[config.mk]
export PLATFORM = asap7
export DESIGN_NAME = uart_host_ctrl
export DESIGN_NICKNAME = d
export VERILOG_FILES = /design/src/rtl/uart_host_ctrl.sv
export SDC_FILE = /design/constraint.sdc
export NUM_CORES = 1
export LEC_CHECK = 0
export CAP_MARGIN = 20
export CELL_PAD_IN_SITES_DETAIL_PLACEMENT = 1
export CELL_PAD_IN_SITES_GLOBAL_PLACEMENT = 1
export CORE_MARGIN = 0.75
export CORE_UTILIZATION = 54
export CORNER = TC
export CTS_BUF_LIST = BUFx4_ASAP7_75t_R
export CTS_CLUSTER_DIAMETER = 8
export CTS_CLUSTER_SIZE = 40
export DETAILED_ROUTE_END_ITERATION = 16
export DONT_BUFFER_PORTS = 1
export PLACE_DENSITY = 0.91
export SYNTH_ARGS = -nofsm -noshare
export SYNTH_HDL_FRONTEND = slang
export SYNTH_SLANG_ARGS = --single-unit
[constraint.sdc]
# times in ps, capacitances in fF
create_clock -name clk -period 550 [get_ports clk]
set_input_delay 27.5 -clock clk [delete_from_list [all_inputs] [get_ports clk]]
set_output_delay 27.5 -clock clk [all_outputs]
set_load 1 [all_outputs]
[src/rtl/uart_host_ctrl.sv]
// uart_host_ctrl: host-side sequencer for uart_top covering TX FIFO push and frame launch, RX commit and egress, and error statistics.
// Build option UART_HOST_ERR_FILTER_EN drops RX frames flagged with framing/parity errors instead of committing them.
module uart_host_ctrl #(
    parameter int data_wd = 8,
    parameter int cnt_wd  = 8,
    parameter int tx_gap  = 0
) (
    input  logic               clk,
    input  logic               rst_n,
    input  logic               rx_en,
    input  logic [data_wd-1:0] s_data,
    input  logic               s_valid,
    output logic               s_ready,
    output logic [data_wd-1:0] m_data,
    output logic               m_valid,
    input  logic               m_ready,
    input  logic               tx_full,
    input  logic               tx_empty,
    input  logic               rx_full,
    input  logic               rx_empty,
    input  logic               tx_done,
    input  logic               tx_busy,
    input  logic               rx_done,
    input  logic               framing_error_flag,
    input  logic               parity_error_flag,
    input  logic [data_wd-1:0] dout,
    output logic [data_wd-1:0] din,
    output logic               tx_wr_en,
    output logic               tx_rd_en,
    output logic               rx_wr_en,
    output logic               rx_rd_en,
    output logic               tx_start,
    output logic               rx_start,
    output logic [cnt_wd-1:0]  frm_err_cnt,
    output logic [cnt_wd-1:0]  par_err_cnt,
    output logic [cnt_wd-1:0]  ovf_cnt
);
    typedef enum logic [2:0] {T_IDLE, T_POP, T_LOAD, T_START, T_BUSY, T_GAP} tx_state_t;
    localparam int gw = tx_gap > 1 ? $clog2(tx_gap) : 1;

    tx_state_t     tx_state;
    logic [gw-1:0] gap_cnt;
    logic          rd_pend;
    logic          err_drop;

`ifdef UART_HOST_ERR_FILTER_EN
    assign err_drop = framing_error_flag | parity_error_flag;
`else
    assign err_drop = 1'b0;
`endif

    // Combinational strobes are gated by rst_n so nothing leaks out while reset is held.
    assign s_ready  = rst_n & ~tx_full;
    assign tx_wr_en = s_valid & s_ready;
    assign din      = s_data;
    assign rx_wr_en = rst_n & rx_done & ~rx_full & ~err_drop;
    assign rx_rd_en = rst_n & (~m_valid | m_ready) & ~rx_empty & ~rd_pend;

    always_ff @(posedge clk or negedge rst_n) begin
        if (!rst_n) begin
            tx_state <= T_IDLE;
            gap_cnt  <= '0;
            tx_rd_en <= 1'b0;
            tx_start <= 1'b0;
        end else begin
            tx_rd_en <= 1'b0;
            tx_start <= 1'b0;
            case (tx_state)
                T_IDLE:  if (~tx_empty & ~tx_busy) begin
                             tx_state <= T_POP;
                             tx_rd_en <= 1'b1;
                         end
                T_POP:   tx_state <= T_LOAD;
                T_LOAD:  begin
                             tx_state <= T_START;
                             tx_start <= 1'b1;
                         end
                T_START: tx_state <= T_BUSY;
                T_BUSY:  if (tx_done) begin
                             tx_state <= tx_gap > 0 ? T_GAP : T_IDLE;
                             gap_cnt  <= '0;
                         end
                T_GAP:   begin
                             gap_cnt <= gap_cnt + 1'b1;
                             if (gap_cnt == gw'(tx_gap - 1)) tx_state <= T_IDLE;
                         end
                default: tx_state <= T_IDLE;
            endcase
        end
    end

    // rd_pend marks the cycle in which dout carries the byte popped on the previous cycle.
    always_ff @(posedge clk or negedge rst_n) begin
        if (!rst_n) begin
            rx_start    <= 1'b0;
            rd_pend     <= 1'b0;
            m_valid     <= 1'b0;
            m_data      <= '0;
            frm_err_cnt <= '0;
            par_err_cnt <= '0;
            ovf_cnt     <= '0;
        end else begin
            rx_start <= rx_en;
            rd_pend  <= rx_rd_en;
            if (rd_pend) begin
                m_data  <= dout;
                m_valid <= 1'b1;
            end else if (m_ready) begin
                m_valid <= 1'b0;
            end
            if (rx_done & rx_full & ~&ovf_cnt) ovf_cnt <= ovf_cnt + 1'b1;
            if (rx_done & framing_error_flag & ~&frm_err_cnt) frm_err_cnt <= frm_err_cnt + 1'b1;
            if (rx_done & parity_error_flag & ~&par_err_cnt) par_err_cnt <= par_err_cnt + 1'b1;
        end
    end
endmodule

==> results of run 1 <==
per-stage QoR:
| stage | utilization (%) | total power, mW | cell area [µm²] |
|---|---|---|---|
| 2_1_floorplan | - | 0.262 | 31.4 |
| 3_3_place_gp | 59.6 | 0.271 | 32.2 |
| 3_5_place_dp | 59.6 | 0.274 | 32.2 |
| 4_1_cts | 66.0 | 0.332 | 35.6 |
| 5_1_grt | 66.0 | 0.345 | 35.6 |
| 6_report | 66.0 | 0.332 | 35.6 |
per-layer routing:
layer	global-route usage (%)	part of all wire [%]
M2	20.5	32
M3	20.8	50
M4	3.73	13
M5	3.25	5.2
M6	0	0
M7	0	0
path summary, 6_finish.rpt:
path                                     start        endpoint  slack, ps  cells past startpoint
worst min register to register         gap_cnt         gap_cnt         57                      1
min in group clk                       m_ready         m_valid          1                      3
max in group asynchronous                rst_n      ovf_cnt[3]        507                      1
worst max register to register  frm_err_cnt[1]  frm_err_cnt[0]        281                      5
worst min-delay path                     rst_n  frm_err_cnt[5]         -1                      1
worst max-delay path            frm_err_cnt[1]  frm_err_cnt[0]        281                      5
final cells by class:
class / instances / area (µm²) / area share [%]
tap: 54 / 1.57 / 4.42
clock buffer: 5 / 0.510 / 1.43
clock inverter: 3 / 0.219 / 0.615
multi-input combinational: 109 / 11.3 / 31.7
sequential: 41 / 15.5 / 43.7
timing repair buffer: 37 / 2.70 / 7.58
inverter: 45 / 1.97 / 5.53
tie: 41 / 1.79 / 5.04
flip-flops by register name, summed over array words and instances, names as in the netlist:
register / count
frm_err_cnt: 8
gap_cnt: 1
m_data: 8
m_valid: 1
ovf_cnt: 8
par_err_cnt: 8
rd_pend: 1
rx_start: 1
tx_rd_en: 1
tx_start: 1
tx_state: 3
what timing repair did:
| action | CTS | global route |
|---|---|---|
| endpoints found under the hold margin | 63 | 0 |
| hold buffers | 37 | 0 |
| resized for setup | 0 | 0 |
worst register-to-register path, stage delays in order, from the launching register on:
cell and delay (ps):
DFFASRHQNx1 81, OR4x1 54, OR5x1 61, AND3x1 24, BUFx2 20, XNOR2x1 13
cells by family after synthesis:
family                 after synthesis  synth area share [%]
AO/OA/AOI/OAI                       32                  11.5
XOR/XNOR                             9                  5.06
buffers and inverters               56                  9.39
flip-flops                          41                  52.4
other                                1                 0.147
AND/OR/NAND/NOR                     68                  21.5
power by group:
group	internal [mW]	switching [mW]
registers	0.127	0.0383
logic	0.0587	0.0583
clock network	0.0186	0.0305
total	0.204	0.127
placed cells by master, fill, tap and decap left out, types with 2 or more instances in the layout:
master       netlist  final
OR4x1              8      8
NOR2x1            10     10
OA211x2            2      2
AO21x1            12     12
TIEHIx1            1     41
OR5x1              4      4
XNOR2x2            4      4
BUFx2             10     37
OR3x1             10     10
DFFASRHQNx1       41     41
AOI21x1            5      5
INVx1             45     45
BUFx4              0      5
XNOR2x1            4      4
OR2x2              2      2
OA21x2             4      4
AND4x1             2      2
OAI21x1            7      7
NAND2x1            9      9
AND2x2            14     14
AND3x1             6      6
==> results.md, run 1 <==
* Worst Skew at between 3 and 4 ps
* Critical path endpoint category: register
* Final net count at 310
* Most instantiated cells after synthesis: INVx1, DFFASRHQNx1, AND2x2
* Routed len/inst at 1.77 µm
* Pre-CTS setup slack at ~290 ps
* Placed cells at a little under 300
* Setup bufs post-CTS at 0
* Final WL at around 590 µm
* H-Tree Depth at 2
* Post-synth top area share at between 50% and 60%
* DR WL M3 at about 300 µm
* Clock buffer depth at 2
* Area grow syn2layout at 20.0%
* WHS at -1.18 ps
* Buffers added on ports at 0
* CORE AREA at between 50 and 60 µm²
* Slew Viols, Final at 0
* Worst path top cell family by delay: simple AND/OR/NAND/NOR gates
* Violated checks: hold timing
* Antenna Cells at 0
* M4 wire len at around 75 µm
* Total gr overflow at 0
* WP buf/inv at 1
* Crit path kind: reg -> reg
* Gate count of the mapped netlist at roughly 210
* DR vias/cell at roughly 6.2
* Initial Util at around 55%
* CP Cell Sequence: OR4x1 -> OR5x1 -> AND3x1 -> BUFx2 -> XNOR2x1
* Async set-reset flop share out of synthesis at 100%
* Status: finished, violations left
* Worst Tran Pin Value at approximately 190 ps
* PD cells at approximately 9300 nW/µm²
* Seq/Total Area, Yosys at between 50% and 60%
* Largest stage delay, worst path at about 80 ps
* Drt pass-1 iters at 3
* Reg clk slew, reported paths at 26 ps
* Hold crit path type: in -> async
* Setup TNS at 0 ps
* #FFs+latches synth at around 40
* Endpoints failing hold at 8
* Most common cell in the netlist: INVx1
* Syn avg cell area at 0.143 µm²
* Fraction of layout instances using a drive strength above 1 at roughly a quarter
* Ys Warns at 1
* Row count at 27
* Synth cell types at 27
* CTS Root Cell: BUFx4
* DP Wirelength at approximately 420 µm
* Clock sink count at 41
* CTS tree: done
* GRT Util Overall at 9.89%
* I/O pin count at roughly 80
* Post-Layout Cell Count at around 340
* Detail Route Antenna Nets at 0
* Fill cells at around 430
* Die W at 8.91 µm
* Min setup slack post-route at 281 ps
* Final setup vio count at 0
* Synth top area cells: DFFASRHQNx1, INVx1, AND2x2
* Worst path slowest cell: DFFASRHQNx1
* Number of global-route vias before repair at about 2.1k
* Fmax at around 3.7 GHz
* Clock Latency Late Sink at between 50 and 60 ps
* RSZ-0062 raised after global routing: false
* Static leakage at 21.6 nW
* Die height at just under 9 µm
* DRC at 0
* Crit share post-route at 49.0%
* Arrival @ worst endpoint at ~310 ps
* Vias at between 2k and 2.5k
* Num CTS Buffers at 5
* Worst vdd ir at between 1.5 and 2 mV
* Max-cap violations at 0
* Largest net degree at the start of global routing at 43
* Synth area leader: DFFASRHQNx1
* Wire length on M2 at ~190 µm
* Synth Flop Type: DFFASRHQNx1
* Drt initial violations at 15
* Critical-path maximum fanout at 5
* Die Area at a little under 80 µm²
* Critical path launch point type: register
* First-pass GRT wire length at approximately 980 µm
* Mapped Area at around 30 µm²
* GPL Wtd Cong at 0.553
* Slew Limit Headroom at roughly two fifths
* Min Tclk post-route at between 200 and 300 ps
* Critical path data required time at 591 ps
Power figures use the tool's default switching activity.
==> run 2, diff against run 1 <==
- ABC_AREA: unset -> 1
- CORE_UTILIZATION: 54 -> 50
- PLACE_DENSITY: 0.91 -> 0.86
- clock period: 550 -> 280 ps (I/O delays scaled with it)
==> results.md, run 2 <==
* Num CTS Buffers at 5 (unchanged)
* H-Tree Depth at 2 (unchanged)
* Die height at 9.68 µm (was 8.91 µm)
* Crit path kind: reg -> reg (unchanged)
* Synth cell types at 23 (was 27)
* Slew Viols, Final at 0 (unchanged)
* Clock buffer depth at 2 (unchanged)
* GPL Wtd Cong at 0.565 (was 0.553)
* Post-synth top area share at 46.4% (was 52.4%)
* Placed Instance Area at 36.3 µm² (was 32.2 µm²)
* Gate count of the mapped netlist at 238 (was 207)
* Async set-reset flop share out of synthesis at 100% (unchanged)
* Antenna Cells at 0 (unchanged)
* Clock Latency Late Sink at 56 ps (was 57 ps)
* CORE AREA at 66.0 µm² (was 53.9 µm²)
* NetSw at 0.280 mW (was 0.127 mW)
* Final WL at 679 µm (was 592 µm)
* CTS tree: done (unchanged)
* Initial Util at 50.7% (was 55.0%)
* Static leakage at 26.2 nW (was 21.6 nW)
* Most instantiated cells after synthesis: INVx1, DFFASRHQNx1, NAND2x1 (was INVx1, DFFASRHQNx1, AND2x2)
* Crit share post-route at 84.0% (was 49.0%)
* Total gr overflow at 0 (unchanged)
* Pint at 0.406 mW (was 0.204 mW)
* R2r setup slk at 45 ps (was 281 ps)
* Final Power at 0.686 mW (was 0.332 mW)
* Fmax at 4.25 GHz (was 3.71 GHz)
* First-pass GRT wire length at 1.10 mm (was 982 µm)
* RSZ-0062 raised after global routing: false (unchanged)
* Number of global-route vias before repair at 2,330 (was 2,074)
* Comb pwr share at 43.5% (was 35.3%)
* Vias at 2,244 (was 2,078)
* Detail Route Antenna Nets at 0 (unchanged)
* Fraction of layout instances using a drive strength above 1 at 32.7% (was 26.3%)
* Min Tclk post-route at 235 ps (was 269 ps)
* DRC at 0 (unchanged)
* Synth area leader: DFFASRHQNx1 (unchanged)
* Power share of the clock group at 14.1% (was 14.8%)
* Critical path launch point type: register (unchanged)
* Synth Flop Type: DFFASRHQNx1 (unchanged)
* Slew Limit Headroom at 39.5% (was 41.4%)
* Buffers added on ports at 0 (unchanged)
* Core Util, Final at 62.0% (was 66.0%)
* Hold crit path type: in -> async (unchanged)
* Reg area at 15.5 µm² (unchanged)
* Mapped Area at 33.5 µm² (was 29.7 µm²)
* Seq/Total Area, Yosys at 46.4% (was 52.4%)
* GRT Util Overall at 9.48% (was 9.89%)
* DP Wirelength at 451 µm (was 416 µm)
* Critical path data required time at 321 ps (was 591 ps)
* Worst Skew at 3.30 ps (was 3.71 ps)
* Final setup vio count at 0 (unchanged)
* Synth top area cells: DFFASRHQNx1, NAND2x1, OAI21x1 (was DFFASRHQNx1, INVx1, AND2x2)
* Critical path endpoint category: register (unchanged)
* Final net count at 359 (was 310)
* I/O pin count at 78 (unchanged)
* Drt initial violations at 21 (was 15)
* Routed len/inst at 1.74 µm (was 1.77 µm)
* Most common cell in the netlist: INVx1 (unchanged)
* #FFs+latches synth at 41 (unchanged)
* Die Area at 93.7 µm² (was 79.4 µm²)
* PD cells at 16,800 nW/µm² (was 9320 nW/µm²)
* Setup bufs post-CTS at 0 (unchanged)
* Post-CTS Resized at 0 (unchanged)
* Most frequent cells in the layout: BUFx2, INVx1, DFFASRHQNx1, TIEHIx1, NAND2x1 (was INVx1, DFFASRHQNx1, TIEHIx1, BUFx2, AND2x2)
* Die W at 9.68 µm (was 8.91 µm)
* Syn avg cell area at 0.141 µm² (was 0.143 µm²)
* Max-cap violations at 0 (unchanged)
* Status: completed (was finished, violations left)
* Design Area, Final at 40.9 µm² (was 35.6 µm²)
* Drt pass-1 iters at 4 (was 3)
* # hold bufs at CTS at 52 (was 37)
* Largest net degree at the start of global routing at 43 (unchanged)
* Ys Warns at 1 (unchanged)
* Worst Tran Pin Value at 194 ps (was 188 ps)
* Reg clk slew, reported paths at 25 ps (was 26 ps)
* Worst vdd ir at 3.97 mV (was 1.79 mV)
* Clock sink count at 41 (unchanged)
* Commonest non-fill, non-tap cell in the layout: BUFx2 (was INVx1)
* Arrival @ worst endpoint at 276 ps (was 310 ps)
* Sw frac at 40.8% (was 38.3%)
* Fill cells at 514 (was 428)
* Multi-input logic area at 15.0 µm² (was 11.3 µm²)
* CTS Root Cell: BUFx4 (unchanged)
* DR vias/cell at 5.75 (was 6.20)
* Area grow syn2layout at 22.3% (was 20.0%)
* Critical-path maximum fanout at 4 (was 5)
* Endpoints failing hold at 0 (was 8)
* Setup TNS at 0 ps (unchanged)
* Sequential share of power at 42.3% (was 49.9%)
* Row count at 30 (was 27)
run 2: cell count changes after synthesis, sizes merged, moves of 8 or more:
cell / change
OAI21: +15
OR3: -8
OR4: -8
NAND2: +26
XOR2: +13
AO21: -8
NOR2: +11
run 2: final timing paths:
kind                                       end      startpoint  depth (start not counted)
worst max register to register     tx_state[0]     tx_state[0]                          7
max in group asynchronous              gap_cnt           rst_n                          2
worst max-delay path               tx_state[0]     tx_state[0]                          7
worst min register to register  frm_err_cnt[6]  frm_err_cnt[6]                          1
worst min-delay path            frm_err_cnt[2]           rst_n                          2
min in group clk                frm_err_cnt[7]         rx_done                          3
run 2: cell families (layout without fill, tap and decap cells):
| group | count (synthesis) | after routing | share of synthesized area (%) |
|---|---|---|---|
| simple gates | 82 | 82 | 24.3 |
| other cells | 1 | 41 | 0.131 |
| compound gates | 39 | 39 | 13.2 |
| buf+inv | 60 | 112 | 8.75 |
| flops | 41 | 41 | 46.4 |
| xor+xnor | 15 | 15 | 7.23 |
run 2: per-layer routing:
layer,track usage [%],wire [µm],up-vias
M7,0,0,-
M6,0.223,0,0
M5,2.68,33,6
M4,3.74,62,51
M3,21.1,356,127
M2,18.2,227,1213
M1,-,-,847
run 2: worst max-delay path: stages, from the launching register on:
cell and delay, ps:
DFFASRHQNx1 81, NAND2x1 39, NOR2x1 26, OAI21x1 12, BUFx2 20, NAND2x1 8, BUFx2 20, OAI21x1 11
run 2: stage by stage:
step                      hold WS, ps  cells  setup slack [ps]
after floorplan                 -7.16    278              54.5
after global placement          -6.48    329              46.8
after detailed placement        -6.68    329              44.7
after CTS                       0.993    389              47.1
after global routing            0.176    390              37.9
final                            1.96    390              44.8
run 2: layout make-up:
cell class,count,share of cell area [%]
Timing Repair Buffer,54,9.65
Tie cell,41,4.38
Multi-Input combinational cell,136,36.6
Inverter,50,5.38
Clock inverter,2,0.285
Clock buffer,6,1.50
Tap cell,60,4.28
Sequential cell,41,38.0
run 2: power by group through the flow:
stage	logic, mW	clock network [mW]	registers (mW)
floorplan	0.250	0	0.288
global placement	0.264	0	0.293
detailed placement	0.270	0	0.295
CTS	0.298	0.0985	0.291
global route	0.315	0.104	0.295
finish	0.299	0.0968	0.290
